### src/rtl/mpi_link_pkg.sv
// Shared types and defaults for the credit-based MPI link transmit path.
package mpi_link_pkg;

    localparam int FLIT_W             = 64;
    localparam int DEFAULT_CREDITS    = 3;
    localparam int DEFAULT_FIFO_DEPTH = 4;

    typedef logic [FLIT_W-1:0] flit_t;

    typedef enum logic [1:0] {
        LINK_IDLE  = 2'd0,
        LINK_SEND  = 2'd1,
        LINK_STALL = 2'd2
    } link_state_e;

endpackage

### src/rtl/mpi_sync_fifo.sv
// Synchronous FIFO with wrap-bit pointers; head data is presented combinationally.
module mpi_sync_fifo #(
    parameter int DATA_W = 64,
    parameter int DEPTH  = 4
) (
    input  logic                       clk_i,
    input  logic                       rst_i,
    input  logic                       push_i,
    input  logic                       pop_i,
    input  logic [DATA_W-1:0]          data_i,
    output logic [DATA_W-1:0]          data_o,
    output logic                       full_o,
    output logic                       empty_o,
    output logic [$clog2(DEPTH):0]     level_o
);

    localparam int AW = $clog2(DEPTH);
    localparam int PW = AW + 1;

    logic [DATA_W-1:0] mem_q [DEPTH];
    logic [PW-1:0]     wr_ptr_q, wr_ptr_d;
    logic [PW-1:0]     rd_ptr_q, rd_ptr_d;
    logic              do_push, do_pop;

    assign full_o  = ((wr_ptr_q ^ rd_ptr_q) == {1'b1, {AW{1'b0}}});
    assign empty_o = (wr_ptr_q == rd_ptr_q);
    assign level_o = wr_ptr_q - rd_ptr_q;
    assign data_o  = mem_q[rd_ptr_q[AW-1:0]];

    // A full FIFO refuses a push even when a pop happens in the same cycle.
    assign do_push = push_i && !full_o;
    assign do_pop  = pop_i && !empty_o;

    assign wr_ptr_d = do_push ? wr_ptr_q + PW'(1) : wr_ptr_q;
    assign rd_ptr_d = do_pop  ? rd_ptr_q + PW'(1) : rd_ptr_q;

    always_ff @(posedge clk_i) begin
        if (rst_i) begin
            wr_ptr_q <= '0;
            rd_ptr_q <= '0;
        end else begin
            wr_ptr_q <= wr_ptr_d;
            rd_ptr_q <= rd_ptr_d;
        end
    end

    always_ff @(posedge clk_i) begin
        if (do_push) begin
            mem_q[wr_ptr_q[AW-1:0]] <= data_i;
        end
    end

endmodule

### src/rtl/mpi_credit_tx.sv
// Credit-based (valid/yummy) transmit stage: buffers local flits and sends one per
// cycle only while the remote receive buffer has a free slot.
//
//   state      | meaning
//   LINK_IDLE  | local buffer empty
//   LINK_SEND  | flits buffered and at least one credit available
//   LINK_STALL | flits buffered but no credits left
module mpi_credit_tx
    import mpi_link_pkg::*;
#(
    parameter int DATA_W     = FLIT_W,
    parameter int CREDITS    = DEFAULT_CREDITS,
    parameter int FIFO_DEPTH = DEFAULT_FIFO_DEPTH
) (
    input  logic                         clk_i,
    input  logic                         rst_i,
    input  logic [DATA_W-1:0]            data_i,
    input  logic                         valid_i,
    output logic                         ready_o,
    output logic [DATA_W-1:0]            data_o,
    output logic                         valid_o,
    input  logic                         yummy_i,
    output logic [$clog2(CREDITS+1)-1:0] credits_o,
    output logic [1:0]                   state_o,
    output logic                         err_o
);

    localparam int CW = $clog2(CREDITS + 1);
    localparam int LW = $clog2(FIFO_DEPTH) + 1;
    localparam logic [CW-1:0] CRED_MAX = CW'(CREDITS);

    logic [DATA_W-1:0] fifo_head;
    logic              fifo_full, fifo_empty;
    logic [LW-1:0]     fifo_level, level_d;
    logic              push, send;

    logic [CW-1:0]     credits_q, credits_d;
    logic              err_q, err_d;
    logic [DATA_W-1:0] data_q;
    logic              valid_q;
    link_state_e       state_q, state_d;

    assign ready_o = !fifo_full;
    assign push    = valid_i && !fifo_full;
    assign send    = !fifo_empty && (credits_q != '0);

    mpi_sync_fifo #(
        .DATA_W (DATA_W),
        .DEPTH  (FIFO_DEPTH)
    ) u_fifo (
        .clk_i   (clk_i),
        .rst_i   (rst_i),
        .push_i  (push),
        .pop_i   (send),
        .data_i  (data_i),
        .data_o  (fifo_head),
        .full_o  (fifo_full),
        .empty_o (fifo_empty),
        .level_o (fifo_level)
    );

    // A yummy only lands in the counter at the edge, so it cannot unblock a send
    // in the cycle it arrives.
    always_comb begin
        credits_d = credits_q;
        err_d     = err_q;
        unique case ({send, yummy_i})
            2'b10: credits_d = credits_q - CW'(1);
            2'b01: begin
                if (credits_q == CRED_MAX) begin
                    err_d = 1'b1;
                end else begin
                    credits_d = credits_q + CW'(1);
                end
            end
            default: credits_d = credits_q;
        endcase

        level_d = fifo_level + LW'(push) - LW'(send);

        if (level_d == '0) begin
            state_d = LINK_IDLE;
        end else if (credits_d != '0) begin
            state_d = LINK_SEND;
        end else begin
            state_d = LINK_STALL;
        end
    end

    always_ff @(posedge clk_i) begin
        if (rst_i) begin
            state_q   <= LINK_IDLE;
            credits_q <= CRED_MAX;
            err_q     <= 1'b0;
            valid_q   <= 1'b0;
            data_q    <= '0;
        end else begin
            case (state_q)
                LINK_IDLE, LINK_SEND, LINK_STALL: state_q <= state_d;
                default:                          state_q <= LINK_IDLE;
            endcase
            credits_q <= credits_d;
            err_q     <= err_d;
            valid_q   <= send;
            if (send) begin
                data_q <= fifo_head;
            end
        end
    end

    assign data_o    = data_q;
    assign valid_o   = valid_q;
    assign credits_o = credits_q;
    assign state_o   = state_q;
    assign err_o     = err_q;

endmodule

### config.mk
export PLATFORM = asap7
export DESIGN_NAME = mpi_credit_tx
export DESIGN_NICKNAME = d
export VERILOG_FILES = /design/src/rtl/mpi_link_pkg.sv /design/src/rtl/mpi_sync_fifo.sv /design/src/rtl/mpi_credit_tx.sv
export SDC_FILE = /design/constraint.sdc
export NUM_CORES = 1
export LEC_CHECK = 0
export BUFFER_PORTS_ARGS = -buffer_cell BUFx2_ASAP7_75t_R
export CELL_PAD_IN_SITES_DETAIL_PLACEMENT = 0
export CELL_PAD_IN_SITES_GLOBAL_PLACEMENT = 2
export CORE_MARGIN = 1
export CORE_UTILIZATION = 43
export CORNER = TC
export CTS_CLUSTER_SIZE = 30
export DETAILED_ROUTE_END_ITERATION = 6
export PLACE_DENSITY_LB_ADDON = 0.1
export SYNTH_ARGS = -nofsm -noshare
export SYNTH_HDL_FRONTEND = slang
export SYNTH_SLANG_ARGS = --single-unit
### constraint.sdc
# times in ps, capacitances in fF
create_clock -name clk_i -period 1090 [get_ports clk_i]
set_input_delay 163.5 -clock clk_i [delete_from_list [all_inputs] [get_ports clk_i]]
set_output_delay 163.5 -clock clk_i [all_outputs]
set_load 2 [all_outputs]
==> metrics.md, run 1 <==
| Metric | Value |
|---|---|
| Status | completed |
| Final Max Slew Viols | 0 |
| Peak supply drop | 2.25 mV |
| Share of the synthesized area in the top cell type | 44.5% |
| Synth Register Bits | 332 |
| PwrDens | 7320 mW/mm² |
| Worst Path Arrival | 745 ps |
| Hold path cells | 1 |
| Clk sinks | 332 |
| Avg Cell Area, Syn | 0.128 µm² |
| Cell area after layout | 232 µm² |
| Antenna Nets Post-Route | 0 |
| Core area | 496 µm² |
| Library cells used by synthesis | 31 |
| Inst Count DP | 1875 |
| Setup TNS | 0 ps |
| Synth area leader | DFFHQNx1 |
| CP Max Fanout | 58 |
| Worst r2r path cells | 6 |
| Layout Cells excl Fill | 1911 |
| Count leader, synth | DFFHQNx1 |
| Final period utilization | 60.7% |
| Post-layout min period | 661 ps |
| Worst Setup Start Kind | flip-flop |
| Max transition margin | 15.6% |
| First-pass GRT wire length | 7.34 mm |
| Worst slew pin tran | 270 ps |
| Postcts setup bufs | 0 |
| # DRC | 0 |
| Register area share after synthesis | 44.5% |
| Die area | 599 µm² |
| Most frequent cells after synthesis | DFFHQNx1 (332), INVx1 (204), AO21x1 (194), OA21x2 (136), OR3x1 (133) |
| Mapped cell area | 217 µm² |
| Root buffer cell | BUFx8 |
| Final setup fails | 0 |
| DP Worst Slack | 435 ps |
| Ratio of cells with drive above 1 in the final layout | 31.1% |
| Hpwl dp | 2.64 mm |
| Overflow after GRT | 0 |
| Layout overhead on the synthesized area | 6.82% |
| Nets | 1803 |
| CTS buffer count | 20 |
| Syn_nets | 1770 |
| Routability congestion estimate | 0.527 |
| Number of iterations in the first detailed-routing pass | 4 |
| Hold Path Class | reg2reg |
| CP endpoint kind | flip-flop |
| Static Leak | 189 nW |
| Die W | 24.5 µm |
| Initial Utilization | 43.8% |
| Largest net degree at the start of global routing | 154 |
| Clock Latency Late Sink | 93 ps |
| DRT Wirelength | 4.81 mm |
| Yosys warns | 1 |
| Max H-tree Level | 1 |
| Post-cts resize count | 0 |
| GRT Util Overall | 9.62% |
| Fin. Hold Viols | 0 |
| N_diodes | 0 |
| Post-DP Area | 223 µm² |
| RSZ-0062 raised after global routing | false |
| MaxCap Viol Count | 0 |
| Fin worst setup slack | 429 ps |
| CTS tree | built |
| Worst-path clk slew | 16 ps |
| Via Count | 14600 |
| Hold buffers post-CTS | 0 |
| Deepest clock path buffer count | 3 |
| Number of global-route vias before repair | 13200 |
| Most used DFF post-synth | DFFHQNx1 |
| Post-synth ARST share | 0% |
| I/O pins | 139 |
| 1st-iter DRT viols | 251 |
| Die height | 24.5 µm |
| Fmax | 1510 MHz |
| Synth top area cells | DFFHQNx1 (45%), AO21x1 (7.8%), AOI21x1 (6.9%) |
| Port Buffers | 138 |
| Rows | 82 |
| Cells after synthesis | 1700 |
| Worst setup path class | reg2reg |
| Req. time, crit path | 1173 ps |
| Routed WL per cell | 2.52 µm |
| Clock Skews | 9.17 ps |
| Via density per instance | 7.61 |
## flip-flops by register name, summed over array words and instances (netlist names)
name	cells
valid_o	1
data_o	64
state_o	2
u_fifo.mem_q	256
credits_o	2
err_o	1
u_fifo.wr_ptr_q	3
u_fifo.rd_ptr_q	3
## placed cells by master (no fill, tap or decap), types with 4 or more instances in the layout
cell type,count
AND2x2,69
AND3x1,4
AO21x1,194
AOI21x1,129
BUFx10,5
BUFx16f,18
BUFx2,139
BUFx3,11
BUFx6f,4
DFFHQNx1,330
INVx1,202
INVx3,6
NAND2x1,130
NOR2x1,68
OA211x2,129
OA21x2,136
OR3x1,133
XNOR2x2,5
## worst max-delay path, stage by stage, from the launching register on
cell and delay, ps:
DFFHQNx3 130, XNOR2x1 51, AO31x2 119, INVx3 107, AND2x2 100, BUFx3 68
AO21x1 36
## metal layers
layer,GRT usage (%),wire length [µm],up-vias
M7,0,0,-
M6,0,0,0
M5,1.72,118,0
M4,1.94,331,115
M3,18.9,2200,624
M2,24.3,2160,8108
M1,-,-,5704
## cells by family (layout without fill, tap and decap cells)
group,count (synthesis),after routing,share of synthesized area (%)
buffers and inverters,348,395,9.18
AOI/OAI and AO/OA,597,597,28.7
adders and majority gates,2,2,0.188
DFF,332,332,44.5
and+or+nand+nor,411,411,16.6
xor gates and xnor gates,10,10,0.751
## power breakdown
| group | total, mW | leakage [nW] | switching [mW] | internal [mW] |
|---|---|---|---|---|
| Combinational | 0.662 | 99.2 | 0.313 | 0.349 |
| Sequential | 0.728 | 75.8 | 0.0984 | 0.630 |
| Clock | 0.308 | 14.3 | 0.134 | 0.175 |
## worst paths after layout
kind                                   start  slack, ps                             to
max reg2reg  u_fifo.rd_ptr_q[1]$_SDFFE_PP0P_        429  u_fifo.mem_q[3][34]$_DFFE_PP_
min reg2reg               err_o$_SDFFE_PP0P_         54             err_o$_SDFFE_PP0P_
max          u_fifo.rd_ptr_q[1]$_SDFFE_PP0P_        429  u_fifo.mem_q[3][34]$_DFFE_PP_
min                       err_o$_SDFFE_PP0P_         54             err_o$_SDFFE_PP0P_
## cell type report
class                   count  area [µm²]
fillers                  2583         264
multi-input cells        1020         101
flip-flops and latches    332        96.9
repair buffers            153        11.6
inverters                 206        9.10
clock buffers              32        8.94
well taps                 164        4.78
clock inverters             4       0.292
## stage by stage
step / power, mW / hold WS [ps] / utilization [%]
after detailed placement: 1.41 / 54.5 / 44.9
after global placement: 1.40 / 53.5 / 44.9
after floorplan: 1.32 / 51.9 / -
after global routing: 1.76 / 56.5 / 46.8
final: 1.70 / 54.2 / 46.8
after CTS: 1.71 / 54.5 / 46.8
No activity file was read; power rests on OpenSTA's default activity.
==> inputs of run 2 (changes only) <==
Settings changed: ABC_AREA set to 1, CORE_UTILIZATION 43 to 36.
Clock period 1090 ps to 538 ps, I/O delays scaled along.
==> metrics.md, run 2 <==
| Metric | Value |
|---|---|
| Synth top area cells | DFFHQNx1 (38%), NAND2x1 (9.2%), AO21x1 (9.0%) |
| Crit-path cells | BUFx6f -> XOR2x1 -> NOR2x2 -> NAND2x2 -> BUFx2 |
| Library cells used by synthesis | 30 (-3.2%) |
| CP max stage delay | 61 ps (-69 ps) |
| Post-synth ARST share | 0% (unchanged) |
| Register area share after synthesis | 38.3% (-6.2 points) |
| Die area | 811 µm² (+35%) |
| Most frequent cells after synthesis | INVx1 (336), DFFHQNx1 (332), NAND2x1 (266), AO21x1 (259), OAI21x1 (133) |
| Fmax | 2390 MHz |
| Via density per instance | 7.22 (-5.2%) |
| CP Max Fanout | 70 (+21%) |
| Yosys warns | 1 (unchanged) |
| Number of global-route vias before repair | 15800 (+19%) |
| Ratio of cells with drive above 1 in the final layout | 17.3% (-14 points) |
| Synth area leader | DFFHQNx1 |
| Post-layout min period | 418 ps |
| CTS buffer count | 21 (+5.0%) |
| Synth Register Bits | 332 (unchanged) |
| Overflow after GRT | 0 (unchanged) |
| Post-cts resize count | 0 (unchanged) |
| N_diodes | 0 (unchanged) |
| Status | completed |
| Commonest non-fill, non-tap cell in the layout | INVx1 |
| Setup TNS | 0 ps (unchanged) |
| Hpwl dp | 3.25 mm (+23%) |
| Req. time, crit path | 457 ps (-716 ps) |
| Slowest CP cell | DFFHQNx2 |
| Final setup fails | 0 (unchanged) |
| Die height | 28.5 µm (+16%) |
| Postcts setup bufs | 0 (unchanged) |
| Layout overhead on the synthesized area | 6.10% |
| Flip-flop count of the largest register after layout | 256 (unchanged) |
| Clock Skews | 9.10 ps (-0.0641 ps) |
| Core occupancy in the finished layout | 38.7% (-8.0 points) |
| Most used DFF post-synth | DFFHQNx1 |
| I/O pins | 139 (unchanged) |
| Hold Path Class | in2reg |
| CP endpoint kind | primary output |
| Worst Path Arrival | 338 ps (-407 ps) |
| Via Count | 16800 (+16%) |
| Cells after synthesis | 2055 (+21%) |
| Most frequent cells in the layout | INVx1 (332), DFFHQNx1 (329), NAND2x1 (266), AO21x1 (259), BUFx2 (140) |
| Avg Cell Area, Syn | 0.123 µm² (-3.9%) |
| Routability congestion estimate | 0.533 (+1.2%) |
| Static Leak | 208 nW (+10%) |
| Share of the synthesized area in the top cell type | 38.3% (-6.2 points) |
| Routed WL per cell | 2.57 µm (+2.2%) |
| Worst Setup Start Kind | flip-flop |
| Mapped cell area | 253 µm² (+16%) |
| Number of iterations in the first detailed-routing pass | 4 (unchanged) |
| GRT Util Overall | 8.82% (-0.80 points) |
| Core area | 692 µm² (+39%) |
| Rows | 97 (+18%) |
| Fin. Hold Viols | 0 (unchanged) |
| Worst-path clk slew | 16 ps (about the same) |
| Die W | 28.5 µm (+16%) |
| DRT Wirelength | 6.00 mm (+25%) |
| Max H-tree Level | 1 (unchanged) |
| Hold slack | 12.9 ps (-41.3 ps) |
| Syn_nets | 2125 (+20%) |
| First-pass GRT wire length | 8.98 mm (+22%) |
| Worst slew pin tran | 289 ps (+18.7 ps) |
| CTS tree | built |
| Worst setup path class | reg2out |
| PwrDens | 12800 mW/mm² (+74%) |
| Clock Latency Late Sink | 93 ps (about the same) |
| Max transition margin | 9.71% (-5.8 points) |
| RSZ-0062 raised after global routing | false |
| Clk sinks | 332 (unchanged) |
| Port Buffers | 138 (unchanged) |
| Count leader, synth | INVx1 |
| MaxCap Viol Count | 0 (unchanged) |
| Final Max Slew Viols | 0 (unchanged) |
| Antenna Nets Post-Route | 0 (unchanged) |
| Largest net degree at the start of global routing | 132 (-14%) |
| Hold buffers post-CTS | 0 (unchanged) |
| Root buffer cell | BUFx8 |
| Deepest clock path buffer count | 3 (unchanged) |
| # DRC | 0 (unchanged) |
| Final period utilization | 77.8% |
| Nets | 2146 (+19%) |
| 1st-iter DRT viols | 256 (+2.0%) |
| Peak supply drop | 6.10 mV (+170%) |
| Initial Utilization | 36.5% (-7.3 points) |
run 2: changes by cell type after synthesis, moves of 13 or more:
cell     previous run  this run
AND2x2             69         1
AO21x1            194       259
AO22x1              0        64
AOI21x1           129         6
BUFx3              23        36
INVx1             204       336
NAND2x1           130       266
NAND3x1             0       124
OA211x2           129         1
OAI21x1             3       133
run 2: routing by layer:
metal / part of all wire [%] / global-route usage (%) / routed length, µm / vias up
M1: - / - / - / 6624
M2: 45 / 22.0 / 2700 / 9562
M3: 48 / 18.0 / 2870 / 542
M4: 5.0 / 1.54 / 298 / 106
M5: 2.2 / 1.28 / 132 / 0
M6: 0 / 0 / 0 / 0
M7: 0 / 0 / 0 / -
run 2: kinds of logic after synthesis:
kind of cell | count (synthesis) | share of synthesized area (%)
AND/OR/NAND/NOR | 612 | 25.3
AO/OA/AOI/OAI | 595 | 24.1
buffers and inverters | 505 | 11.5
flip-flops | 332 | 38.3
XOR/XNOR | 9 | 0.583
adder cells (fa/ha/maj) | 2 | 0.162
run 2: worst max-delay path, delay by kind of cell (launching register included):
| family | cells | cell delay (ps) |
|---|---|---|
| xor gates and xnor gates | 1 | 43 |
| DFF | 1 | 61 |
| buffers and inverters | 2 | 88 |
| and+or+nand+nor | 2 | 41 |
run 2: per-stage QoR:
step	instances	setup slack (ps)	power, mW	area (µm²)
floorplan	2055	101	2.63	253
global placement	2296	142	2.83	259
detailed placement	2296	139	2.84	259
CTS	2332	117	3.45	268
global route	2332	106	3.56	268
finish	2332	120	3.42	268
run 2: worst paths after layout:
check,slack (ps),start,cells past startpoint,to
worst max-delay path,120,u_fifo.rd_ptr_q[1]$_SDFFE_PP0P_,5,ready_o
worst min-delay path,13,rst_i,2,valid_o$_SDFF_PP0_
worst max register to register,127,u_fifo.rd_ptr_q[1]$_SDFFE_PP0P_,8,u_fifo.mem_q[3][39]$_DFFE_PP_
worst min register to register,61,u_fifo.mem_q[2][0]$_DFFE_PP_,3,u_fifo.mem_q[2][0]$_DFFE_PP_
run 2: power breakdown:
part	total, mW	switching, mW	leakage, nW	internal (mW)
Clock	0.619	0.273	13.9	0.346
Combinational	1.43	0.793	118	0.635
Sequential	1.37	0.123	76.2	1.25
Total	3.42	1.19	208	2.23
run 2: area by class of cell:
| class | count | area [µm²] |
|---|---|---|
| repair buffers | 167 | 13.5 |
| fillers | 3582 | 424 |
| clock inverters | 3 | 0.219 |
| flip-flops and latches | 332 | 96.9 |
| well taps | 243 | 7.09 |
| multi-input cells | 1218 | 127 |
| inverters | 336 | 14.8 |
| clock buffers | 33 | 8.84 |
==> inputs of run 3 (changes only) <==
Settings changed: CORE_UTILIZATION 36 to 40.
Clock period 538 ps to 407 ps, I/O delays scaled along.
==> metrics.md, run 3 (same netlist as run 2, synthesis figures left out) <==
| Metric | Value |
|---|---|
| Status | completed |
| Die W | 27.1 µm (-4.8%) |
| Clock Latency Late Sink | 92 ps (about the same) |
| Max transition margin | 18.0% (+8.3 points) |
| Clk sinks | 332 (unchanged) |
| Hpwl dp | 3.18 mm (-2.1%) |
| Most frequent cells in the layout | INVx1 (332), DFFHQNx1 (329), NAND2x1 (266), AO21x1 (259), BUFx2 (188) |
| Root buffer cell | BUFx8 |
| Core area | 622 µm² (-10%) |
| First-pass GRT wire length | 8.76 mm (-2.4%) |
| Power Total | 4.52 mW (+32%) |
| 1st-iter DRT viols | 196 (-23%) |
| Commonest non-fill, non-tap cell in the layout | INVx1 |
| Initial Utilization | 40.6% (+4.1 points) |
| Post-layout min period | 389 ps |
| Die height | 27.1 µm (-4.8%) |
| Worst Setup Start Kind | flip-flop |
| Fillcell total | 3256 (-9.1%) |
| Fin. Hold Viols | 0 (unchanged) |
| Wl on M2 | 2.50 mm (-7.5%) |
| Layout Cells excl Fill | 2325 (-0.30%) |
| Setup TNS | 0 ps (unchanged) |
| Sequential cell area | 96.9 µm² (unchanged) |
| Final period utilization | 95.7% |
| CP endpoint kind | primary output |
| Cell area after layout | 271 µm² (+1.1%) |
| Worst slew pin tran | 262 ps (-26.5 ps) |
| Peak supply drop | 6.55 mV (+7.4%) |
| Number of iterations in the first detailed-routing pass | 6 (+2) |
| GRT Util Overall | 9.31% (+0.49 points) |
| Hold Path Class | in2reg |
| # DRC | 0 (unchanged) |
| CTS buffer count | 21 (unchanged) |
| Worst setup path class | reg2out |
| Nets | 2197 (+2.4%) |
| Max H-tree Level | 1 (unchanged) |
| PwrDens | 16700 mW/mm² (+31%) |
| Clock Skews | 8.44 ps (-0.662 ps) |
| Number of global-route vias before repair | 16000 (+1.5%) |
| M3 WL post-DR | 2.84 mm (-0.91%) |
| Die area | 736 µm² (-9.3%) |
| Via Count | 17100 (+1.6%) |
| Via density per instance | 7.36 (+1.9%) |
| Largest net degree at the start of global routing | 132 (unchanged) |
| DRT Wirelength | 5.78 mm (-3.7%) |
| Final setup fails | 0 (unchanged) |
| Req. time, crit path | 346 ps (-111 ps) |
| I/O pins | 139 (unchanged) |
| N_diodes | 0 (unchanged) |
| Ratio of cells with drive above 1 in the final layout | 19.3% (+2.0 points) |
| Flip-flop count of the largest register after layout | 256 (unchanged) |
| Static Leak | 214 nW (+2.7%) |
| Port Buffers | 138 (unchanged) |
| Inst Count DP | 2240 (-2.4%) |
| Area of the multi-input gates | 127 µm² (unchanged) |
| Fmax | 2570 MHz |
| Worst Path Arrival | 328 ps (-9 ps) |
| Layout overhead on the synthesized area | 7.27% |
| Worst-path clk slew | 17 ps (about the same) |
| Routed WL per cell | 2.49 µm (-3.4%) |
| MaxCap Viol Count | 0 (unchanged) |
| Final Max Slew Viols | 0 (unchanged) |
| RSZ-0062 raised after global routing | false |
| Worst reg-to-reg setup slack | 22 ps (-105 ps) |
| Deepest clock path buffer count | 3 (unchanged) |
| Rows | 92 (-5.2%) |
| M4 Wirelength | 332 µm (+11%) |
| Antenna Nets Post-Route | 0 (unchanged) |
| Routability congestion estimate | 0.524 (-1.7%) |
| Post-DP Area | 258 µm² (-0.20%) |
| Overflow after GRT | 0 (unchanged) |
| Postcts setup bufs | 0 (unchanged) |
| CTS tree | built |
| CP Max Fanout | 55 (-21%) |
run 3: cell count changes in the layout (fill, tap and decap cells not counted), sizes merged:
| cell | delta |
|---|---|
| INV | +3 |
| BUF | +49 |
run 3: path summary, 6_finish.rpt:
| path | from | end | depth (start not counted) |
|---|---|---|---|
| hold reg to reg | u_fifo.mem_q[2][46]$_DFFE_PP_ | u_fifo.mem_q[2][46]$_DFFE_PP_ | 3 |
| hold / removal | data_i[24] | u_fifo.mem_q[2][24]$_DFFE_PP_ | 3 |
| setup / recovery | u_fifo.wr_ptr_q[1]$_SDFFE_PP0P_ | ready_o | 5 |
| setup reg to reg | u_fifo.wr_ptr_q[1]$_SDFFE_PP0P_ | u_fifo.mem_q[0][47]$_DFFE_PP_ | 9 |
run 3: what timing repair did:
item	CTS	global route
gates resized for setup	1	2
setup endpoints to repair	1	1
hold buffers	45	3
pin swaps	0	0
endpoints found under the hold margin	83	4
run 3: report_power, final:
group | switching (mW) | total (mW) | internal (mW) | leakage [nW]
combinational | 1.06 | 1.91 | 0.852 | 124
sequential | 0.154 | 1.80 | 1.65 | 76.2
clock | 0.367 | 0.807 | 0.440 | 13.7
run 3: cell type report:
cell class                      count  area share (%)
Clock inverter                      6           0.221
Multi-Input combinational cell   1218            46.7
Sequential cell                   332            35.8
Inverter                          336            5.46
Timing Repair Buffer              218            6.74
Tap cell                          184            1.98
Clock buffer                       31            3.09
run 3: metrics by stage:
stage               util, %  worst slack [ps]  hold WS [ps]
global placement       41.5              18.1          60.6
detailed placement     41.5              17.3          61.0
finish                 43.5              17.7          4.41
CTS                    43.5              3.37        0.0209
global route           43.5              4.74         0.323
floorplan                 -             0.388          58.3
run 3: per-layer routing:
layer | part of all wire, % | up-vias | GRT usage (%)
M7 | 0 | - | 0
M1 | - | 6729 | -
M3 | 49 | 647 | 19.6
M6 | 0 | 0 | 0
M4 | 5.7 | 120 | 1.36
M5 | 1.8 | 0 | 1.32
M2 | 43 | 9608 | 22.7
run 3: critical path: stages, from the launching register on:
cell and delay, ps:
DFFHQNx3 73, BUFx10 47, XOR2x1 45, NOR2x2 20
NAND2x2 15, BUFx2 26
